[config.mk]
export PLATFORM = asap7
export DESIGN_NAME = cell_pos_streamer_flat
export DESIGN_NICKNAME = d
export VERILOG_FILES = /design/src/rtl/cell_pos_streamer_pkg.sv /design/src/rtl/cell_pos_streamer_if.sv /design/src/rtl/cell_pos_streamer_pos_skid_fifo.sv /design/src/rtl/cell_pos_streamer.sv /design/src/flat_wrapper.sv
export SDC_FILE = /design/constraint.sdc
export NUM_CORES = 1
export LEC_CHECK = 0
export ABC_CLOCK_PERIOD_IN_PS = 1650
export BUFFER_PORTS_ARGS = -buffer_cell BUFx2_ASAP7_75t_R
export CORE_MARGIN = 1.2
export CORE_UTILIZATION = 54
export CORNER = TC
export DETAILED_ROUTE_END_ITERATION = 10
export GPL_TIMING_DRIVEN = 1
export PLACE_DENSITY = 0.79
export SYNTH_ARGS = -nofsm -noshare
export SYNTH_HDL_FRONTEND = slang
export SYNTH_SLANG_ARGS = --single-unit
[constraint.sdc]
# times in ps, capacitances in fF
create_clock -name clk -period 1650 [get_ports clk]
set_input_delay 330 -clock clk [delete_from_list [all_inputs] [get_ports clk]]
set_output_delay 330 -clock clk [all_outputs]
set_load 10 [all_outputs]
[src/rtl/cell_pos_streamer_pkg.sv]
// Shared widths, FSM encoding and skid-FIFO payload for the cell position streamer.
package cell_pos_streamer_pkg;

  localparam int unsigned POS_DATA_WIDTH  = 96;
  localparam int unsigned CELL_ADDR_WIDTH = 8;

  typedef enum logic [2:0] {
    ST_IDLE,
    ST_RD_CNT,
    ST_WAIT_CNT,
    ST_STREAM,
    ST_DRAIN,
    ST_DONE
  } state_t;

  typedef struct packed {
    logic [POS_DATA_WIDTH-1:0]  pos;
    logic [CELL_ADDR_WIDTH-1:0] pid;
    logic                       last;
  } fifo_entry_t;

  // Clamp a raw count word to the highest valid particle address.
  function automatic logic [CELL_ADDR_WIDTH-1:0] sat_count(
    input logic [CELL_ADDR_WIDTH-1:0] raw,
    input logic [CELL_ADDR_WIDTH-1:0] max_cnt
  );
    return (raw > max_cnt) ? max_cnt : raw;
  endfunction

endpackage

[src/rtl/cell_pos_streamer_if.sv]
// Cell RAM port plus particle output stream, as seen from the streamer (master) and its neighbours (slave).
interface cell_pos_streamer_if
  import cell_pos_streamer_pkg::*;
#(
  parameter int unsigned DATA_WIDTH = POS_DATA_WIDTH,
  parameter int unsigned ADDR_WIDTH = CELL_ADDR_WIDTH
) ();

  logic [ADDR_WIDTH-1:0] mem_address;
  logic                  mem_rden;
  logic                  mem_wren;
  logic [DATA_WIDTH-1:0] mem_data;
  logic [DATA_WIDTH-1:0] mem_q;

  logic                  out_valid;
  logic                  out_ready;
  logic [DATA_WIDTH-1:0] out_pos;
  logic [ADDR_WIDTH-1:0] out_pid;
  logic                  out_last;

  modport master (
    output mem_address, mem_rden, mem_wren, mem_data,
    input  mem_q,
    output out_valid, out_pos, out_pid, out_last,
    input  out_ready
  );

  modport slave (
    input  mem_address, mem_rden, mem_wren, mem_data,
    output mem_q,
    input  out_valid, out_pos, out_pid, out_last,
    output out_ready
  );

endinterface

[src/rtl/cell_pos_streamer_pos_skid_fifo.sv]
// Shift-register skid FIFO; the head entry is always entry 0, so dout/valid come straight from flops.
module pos_skid_fifo
  import cell_pos_streamer_pkg::*;
#(
  parameter int unsigned DEPTH = 4,
  localparam int unsigned CW   = $clog2(DEPTH + 1)
) (
  input  logic          clk,
  input  logic          rst,
  input  logic          push,
  input  fifo_entry_t   din,
  input  logic          pop,
  output fifo_entry_t   dout,
  output logic          valid,
  output logic [CW-1:0] count
);

  localparam int unsigned IW = $clog2(DEPTH);

  fifo_entry_t   ent [DEPTH];
  logic [CW-1:0] count_nxt;
  logic [CW-1:0] wr_pos;

  // A simultaneous pop shifts everything down, so the write slot moves with it.
  assign wr_pos    = count - CW'(pop);
  assign count_nxt = count + CW'(push) - CW'(pop);
  assign dout      = ent[0];

  always_ff @(posedge clk or posedge rst) begin
    if (rst) begin
      for (int unsigned i = 0; i < DEPTH; i++) ent[i] <= '0;
      count <= '0;
      valid <= 1'b0;
    end else begin
      if (pop) begin
        for (int unsigned i = 0; i + 1 < DEPTH; i++) ent[i] <= ent[i+1];
      end
      if (push) ent[IW'(wr_pos)] <= din;
      count <= count_nxt;
      valid <= (count_nxt != '0);
    end
  end

endmodule

[src/rtl/cell_pos_streamer.sv]
// Streams one cell's particle positions: reads the count at address 0, then addresses 1..N,
// hiding the RAM's 2-cycle latency behind a credit-checked skid FIFO.
module cell_pos_streamer
  import cell_pos_streamer_pkg::*;
#(
  parameter int unsigned DATA_WIDTH   = POS_DATA_WIDTH,
  parameter int unsigned ADDR_WIDTH   = CELL_ADDR_WIDTH,
  parameter int unsigned PARTICLE_NUM = 220,
  parameter int unsigned FIFO_DEPTH   = 4
) (
  input  logic                  clk,
  input  logic                  rst,
  input  logic                  start,
  output logic                  busy,
  output logic                  done,
  output logic [ADDR_WIDTH-1:0] particle_count,
  cell_pos_streamer_if.master   bus
);

  localparam int unsigned CW    = $clog2(FIFO_DEPTH + 1);
  localparam int unsigned OCC_W = CW + 1;
  localparam logic [ADDR_WIDTH-1:0] MAX_CNT = ADDR_WIDTH'(PARTICLE_NUM - 1);

  state_t                st;
  logic [ADDR_WIDTH-1:0] next_addr;
  logic [ADDR_WIDTH-1:0] mem_address;
  logic                  mem_rden;

  logic                  trk0_v, trk1_v;
  logic [ADDR_WIDTH-1:0] trk0_pid, trk1_pid;

  fifo_entry_t           fifo_din, fifo_dout;
  logic                  fifo_valid, push, pop;
  logic [CW-1:0]         fifo_count;
  logic [OCC_W-1:0]      occ;
  logic                  credit_ok, drained;
  logic [ADDR_WIDTH-1:0] cnt_sat;

  assign cnt_sat = sat_count(bus.mem_q[ADDR_WIDTH-1:0], MAX_CNT);

  // The count word (pid 0) returns through the same tracker but never enters the FIFO.
  assign push     = trk1_v && (trk1_pid != '0);
  assign pop      = fifo_valid && bus.out_ready;
  assign fifo_din = '{pos: bus.mem_q, pid: trk1_pid, last: (trk1_pid == particle_count)};

  // Entries still owed to the FIFO plus those it will still hold after this cycle's pop.
  assign occ = OCC_W'(fifo_count) - OCC_W'(pop) + OCC_W'(mem_rden)
             + OCC_W'(trk0_v) + OCC_W'(trk1_v);
  assign credit_ok = (occ < OCC_W'(FIFO_DEPTH));

  assign drained = !mem_rden && !trk0_v && !trk1_v &&
                   ((fifo_count == '0) || ((fifo_count == CW'(1)) && pop));

  always_ff @(posedge clk or posedge rst) begin
    if (rst) begin
      trk0_v   <= 1'b0;
      trk1_v   <= 1'b0;
      trk0_pid <= '0;
      trk1_pid <= '0;
    end else begin
      trk0_v   <= mem_rden;
      trk0_pid <= mem_address;
      trk1_v   <= trk0_v;
      trk1_pid <= trk0_pid;
    end
  end

  always_ff @(posedge clk or posedge rst) begin
    if (rst) begin
      st             <= ST_IDLE;
      busy           <= 1'b0;
      done           <= 1'b0;
      particle_count <= '0;
      mem_address    <= '0;
      mem_rden       <= 1'b0;
      next_addr      <= '0;
    end else begin
      mem_rden <= 1'b0;
      done     <= 1'b0;
      case (st)
        ST_IDLE: begin
          if (start) begin
            st          <= ST_RD_CNT;
            busy        <= 1'b1;
            mem_rden    <= 1'b1;
            mem_address <= '0;
          end
        end
        ST_RD_CNT: st <= ST_WAIT_CNT;
        ST_WAIT_CNT: begin
          if (trk1_v) begin
            particle_count <= cnt_sat;
            if (cnt_sat == '0) begin
              st   <= ST_DONE;
              done <= 1'b1;
            end else begin
              // First particle read goes out together with the count latch.
              mem_rden    <= 1'b1;
              mem_address <= ADDR_WIDTH'(1);
              next_addr   <= ADDR_WIDTH'(2);
              st          <= (cnt_sat == ADDR_WIDTH'(1)) ? ST_DRAIN : ST_STREAM;
            end
          end
        end
        ST_STREAM: begin
          if (credit_ok) begin
            mem_rden    <= 1'b1;
            mem_address <= next_addr;
            next_addr   <= next_addr + ADDR_WIDTH'(1);
            if (next_addr == particle_count) st <= ST_DRAIN;
          end
        end
        ST_DRAIN: begin
          if (drained) begin
            st   <= ST_DONE;
            done <= 1'b1;
          end
        end
        ST_DONE: begin
          busy <= 1'b0;
          st   <= ST_IDLE;
        end
        default: st <= ST_IDLE;
      endcase
    end
  end

  pos_skid_fifo #(.DEPTH(FIFO_DEPTH)) u_fifo (
    .clk   (clk),
    .rst   (rst),
    .push  (push),
    .din   (fifo_din),
    .pop   (pop),
    .dout  (fifo_dout),
    .valid (fifo_valid),
    .count (fifo_count)
  );

  assign bus.mem_address = mem_address;
  assign bus.mem_rden    = mem_rden;
  assign bus.mem_wren    = 1'b0;
  assign bus.mem_data    = DATA_WIDTH'(0);
  assign bus.out_valid   = fifo_valid;
  assign bus.out_pos     = fifo_dout.pos;
  assign bus.out_pid     = fifo_dout.pid;
  assign bus.out_last    = fifo_dout.last;

endmodule

[src/flat_wrapper.sv]
// flat-port wrapper written by rule: the top's interface ports become plain ports
module cell_pos_streamer_flat import cell_pos_streamer_pkg::*;
#(
  parameter int unsigned DATA_WIDTH   = POS_DATA_WIDTH,
  parameter int unsigned ADDR_WIDTH   = CELL_ADDR_WIDTH,
  parameter int unsigned PARTICLE_NUM = 220,
  parameter int unsigned FIFO_DEPTH   = 4
)
  (clk, rst, start, busy, done, particle_count, bus_mem_address, bus_mem_rden, bus_mem_wren, bus_mem_data, bus_mem_q, bus_out_valid, bus_out_pos, bus_out_pid, bus_out_last, bus_out_ready);
  cell_pos_streamer_if #(.DATA_WIDTH(DATA_WIDTH), .ADDR_WIDTH(ADDR_WIDTH)) bus_i ();
  input  logic clk;
  input  logic rst;
  input  logic start;
  output logic busy;
  output logic done;
  output logic [ADDR_WIDTH-1:0] particle_count;
  output wire logic [$bits(bus_i.mem_address)-1:0] bus_mem_address;
  output wire logic [$bits(bus_i.mem_rden)-1:0] bus_mem_rden;
  output wire logic [$bits(bus_i.mem_wren)-1:0] bus_mem_wren;
  output wire logic [$bits(bus_i.mem_data)-1:0] bus_mem_data;
  input wire logic [$bits(bus_i.mem_q)-1:0] bus_mem_q;
  output wire logic [$bits(bus_i.out_valid)-1:0] bus_out_valid;
  output wire logic [$bits(bus_i.out_pos)-1:0] bus_out_pos;
  output wire logic [$bits(bus_i.out_pid)-1:0] bus_out_pid;
  output wire logic [$bits(bus_i.out_last)-1:0] bus_out_last;
  input wire logic [$bits(bus_i.out_ready)-1:0] bus_out_ready;
  assign bus_mem_address = bus_i.mem_address;
  assign bus_mem_rden = bus_i.mem_rden;
  assign bus_mem_wren = bus_i.mem_wren;
  assign bus_mem_data = bus_i.mem_data;
  assign bus_i.mem_q = bus_mem_q;
  assign bus_out_valid = bus_i.out_valid;
  assign bus_out_pos = bus_i.out_pos;
  assign bus_out_pid = bus_i.out_pid;
  assign bus_out_last = bus_i.out_last;
  assign bus_i.out_ready = bus_out_ready;
  cell_pos_streamer #(.DATA_WIDTH(DATA_WIDTH), .ADDR_WIDTH(ADDR_WIDTH), .PARTICLE_NUM(PARTICLE_NUM), .FIFO_DEPTH(FIFO_DEPTH)) u_core (.clk(clk), .rst(rst), .start(start), .busy(busy), .done(done), .particle_count(particle_count), .bus(bus_i));
endmodule
==> parameters.txt <==
Parameter                              Value

CTS
  CTS H-Tree Depth ... 1
  Buffer depth of the longest clock path ... 3
  Clock buffer count from CTS ... 26
  Number of sinks on the clock net ... 472
  CTS hold repair buffers ... 0
  Clock tree from TritonCTS ... done
  Clock transition at the registers of the reported paths ... 17 ps
  Clock network latency to the later pin of the worst-skew pair ... 97 ps
  # resized after CTS ... 0
  Root buffer cell ... BUFx8_ASAP7_75t_R
  Post-CTS setup-driven buffer insertion count ... 0

Pwr
  P_leak ... 330 nW
  Power per cell area ... 1440 mW/mm2
  Max VDD drop ... 0.000846 V

Routing
  Wire length reported by the detailed router ... 6.89 mm
  M3 routed wirelength ... 3.46 mm
  Wire length on M2 ... 2.39 mm
  Via total after detailed routing ... 22,766
  Routed len/inst ... 2.19 um
  DRC Markers ... 0
  Antenna Nets Post-Route ... 0
  Mean number of vias per cell ... 7.24
  Number of DRC markers in iteration 0 ... around 700
  Wire length on M4 ... 814 um
  Drt first pass iters ... 4

Timing
  Sum of negative setup slack ... 0 ps
  Maximum frequency from static timing analysis ... 1410 MHz
  Unrepaired setup endpoints after global routing ... no
  Final-report hold violation count ... 0
  Tightest Pin Transition ... 318 ps
  Hold Worst Slack ... about 43 ps
  Worst Skew ... 10.2 ps
  Final Slew Violations ... 0
  Period utilisation layout ... between 40% and 50%
  Final setup fails ... 0
  Post-layout minimum cycle time ... 710 ps
  Worst relative slew slack ... less than 1%

Worst setup path
  Required time of the worst setup path ... roughly 1700 ps
  Worst setup path category ... primary input to flip-flop
  CP dominant cell by count ... BUFx24_ASAP7_75t_R
  Largest driver fanout on the critical path ... 82
  Depth of the worst register-to-register path ... 9
  Critical Path Start Type ... primary input
  Critical path cell sequence ... BUFx2, NAND2x1, BUFx3, BUFx6f, BUFx24, BUFx24, AND2x2, AOI211x1, AO21x1
  CP peak stage delay ... slightly below 80 ps
  Worst setup EP type ... flip-flop
  Max stage delay cell, worst path ... BUFx3_ASAP7_75t_R
  Worst endpoint data arrival time ... 782 ps

Synth
  Number of distinct library cells after synthesis ... 39
  Fraction of post-synthesis cell area in the top cell type by area ... 49.6%
  Per-instance average area after synthesis ... 0.149 um2
  Cells after Synth ... 2,420
  Syn. warnings ... 1
  Number of flip-flops and latches in the synthesized netlist ... 472
  Sequential fraction of the synthesis area ... 49.6%
  Post-synth design cell area ... 360 um2
  Top area cells in the synthesized netlist ... DFFASRHQNx1_ASAP7_75t_R, AOI211x1_ASAP7_75t_R, AO21x1_ASAP7_75t_R
  Cell accounting for the most synthesized area ... DFFASRHQNx1_ASAP7_75t_R

Final layout
  Fin cells ... 3,143
  Commonest cells after routing, fill and taps aside ... DFFASRHQNx1_ASAP7_75t_R, TIEHIx1_ASAP7_75t_R, AO21x1_ASAP7_75t_R, INVx1_ASAP7_75t_R, BUFx2_ASAP7_75t_R
  Final cell utilization of the core ... 59.6%
  Antenna Cells ... 0
  Area growth syn-to-layout ... 9.29%
  Ratio of cells with drive above 1 in the final layout ... 26.5%
  Final nets ... 2,987

Place
  Dpl cells ... 3,093
  Input/output buffers ... 224
  Post-DP HPWL ... 4.35 mm
  Final RePlAce weighted congestion ... 0.566

Die
  I/O pin count ... 322
  Die extent in y ... 28.2 um
  Starting density of the core ... 54.6%
  Die ar. ... 797 um2
  Placeable Area ... 661 um2
  Number of cell rows ... 95
  Horiz. Die Dim ... 28.2 um

Run status
  Outcome ... completed

Min path
  Worst hold path cell count ... 1
  Hold/Removal Path Class ... flip-flop to flip-flop

GRT
  Global-route wire length before repair ... roughly 11 mm
  Vias in the first global route ... 21,489
  Largest net degree at the start of global routing ... 154
  Global Route Usage Sum ... 10.2%
  Total global routing overflow ... 0

Job
  Number of maximum-capacitance violations ... 0
[where the power goes]
part | leakage, nW | total [W] | switching, W | internal, W
registers | 96.4 | 0.000284 | 0.000000191 | 0.000284
clock network | 16.0 | 0.000244 | 0.000120 | 0.000124
logic | 217 | 0.0000391 | 0.0000347 | 0.00000410
[layer usage]
layer	GRT usage [%]	part of all wire (%)	up-vias
M1	-	-	8202
M2	24.6	35	12835
M3	21.1	50	1500
M4	2.40	12	229
M5	1.97	3.3	0
M6	0	0	0
M7	0	0	-
[area by class of cell]
cell class,instances,area (um2)
Clock inverter,13,1.11
Clock buffer,35,9.51
Tap cell,238,6.94
Sequential cell,472,179
Timing Repair Buffer,246,19.5
Multi-Input combinational cell,1312,142
Inverter,258,11.4
Fill cell,3280,267
Tie cell,569,24.9
[kinds of logic (layout without fill, tap and decap cells)]
family          count (synthesis)  count (layout)  synth area share (%)
compound gates                791             791                  26.1
buf+inv                       634             552                  11.0
simple gates                  497             497                  12.2
flops                         472             472                  49.6
xor+xnor                       22              22                 0.979
fa+ha+maj                       2               2                 0.113
other cells                     2             569                0.0243
[cell usage after synthesis]
| library cell | number |
|---|---|
| TIEHIx1_ASAP7_75t_R | 1 |
| INVx3_ASAP7_75t_R | 1 |
| AND2x2_ASAP7_75t_R | 217 |
| XOR2x2_ASAP7_75t_R | 9 |
| TIELOx1_ASAP7_75t_R | 1 |
| OAI22x1_ASAP7_75t_R | 7 |
| AOI22x1_ASAP7_75t_R | 1 |
| AND4x1_ASAP7_75t_R | 4 |
| AOI21x1_ASAP7_75t_R | 2 |
| AO22x1_ASAP7_75t_R | 2 |
| AO32x1_ASAP7_75t_R | 2 |
| BUFx2_ASAP7_75t_R | 327 |
| BUFx4f_ASAP7_75t_R | 1 |
| OA33x2_ASAP7_75t_R | 1 |
| AO221x1_ASAP7_75t_R | 2 |
| BUFx6f_ASAP7_75t_R | 5 |
| OR2x2_ASAP7_75t_R | 4 |
| AND3x1_ASAP7_75t_R | 24 |
| OR5x1_ASAP7_75t_R | 1 |
| FAx1_ASAP7_75t_R | 2 |
| OA31x2_ASAP7_75t_R | 1 |
| AND3x2_ASAP7_75t_R | 2 |
| OAI21x1_ASAP7_75t_R | 6 |
| OR3x2_ASAP7_75t_R | 1 |
| AO21x1_ASAP7_75t_R | 326 |
| DFFASRHQNx1_ASAP7_75t_R | 472 |
| OR3x1_ASAP7_75t_R | 10 |
| AOI211x1_ASAP7_75t_R | 213 |
| INVx1_ASAP7_75t_R | 257 |
| NAND2x1_ASAP7_75t_R | 217 |
| NOR2x1_ASAP7_75t_R | 6 |
| OA211x2_ASAP7_75t_R | 101 |
| OA21x2_ASAP7_75t_R | 125 |
| OA22x2_ASAP7_75t_R | 1 |
| BUFx3_ASAP7_75t_R | 43 |
| AOI221x1_ASAP7_75t_R | 1 |
| OR4x1_ASAP7_75t_R | 8 |
| AND5x1_ASAP7_75t_R | 3 |
| XNOR2x2_ASAP7_75t_R | 13 |
[state kept, by name, indices dropped and copies added (netlist names), 3 cells and up]
name	count
u_core.u_fifo.count	3
u_core.trk0_pid	8
u_core.bus.mem_address	8
u_core.particle_count	8
u_core.trk1_pid	8
u_core.next_addr	8
u_core.u_fifo.ent	315
u_core.u_fifo.dout	105
u_core.st	3
[critical path, delay by kind of cell]
kind,cells,cell delay (ps)
buf+inv,5,245
compound gates,2,41
simple gates,2,77
[stage by stage]
stage	worst slack [ps]	power, W	cell area (um2)
3_3_place_gp	898	0.000330	382
6_report	940	0.000567	394
5_1_grt	962	0.000581	394
4_1_cts	989	0.000569	393
3_5_place_dp	892	0.000330	382
2_1_floorplan	2.84	0.000336	385
[path summary, 6_finish.rpt]
path                                startpoint                     end  slack, ps
max                              bus_out_ready  u_core.u_fifo.dout[84]        940
min                         u_core.trk0_pid[3]      u_core.trk1_pid[3]         43
max reg2reg                u_core.u_fifo.valid  u_core.u_fifo.dout[84]       1079
min reg2reg                 u_core.trk0_pid[3]      u_core.trk1_pid[3]         43
max in group asynchronous                  rst     u_core.next_addr[2]       1046
min in group asynchronous                  rst  u_core.u_fifo.dout[35]        262
Note: power is estimated with default switching activity, not from simulation.
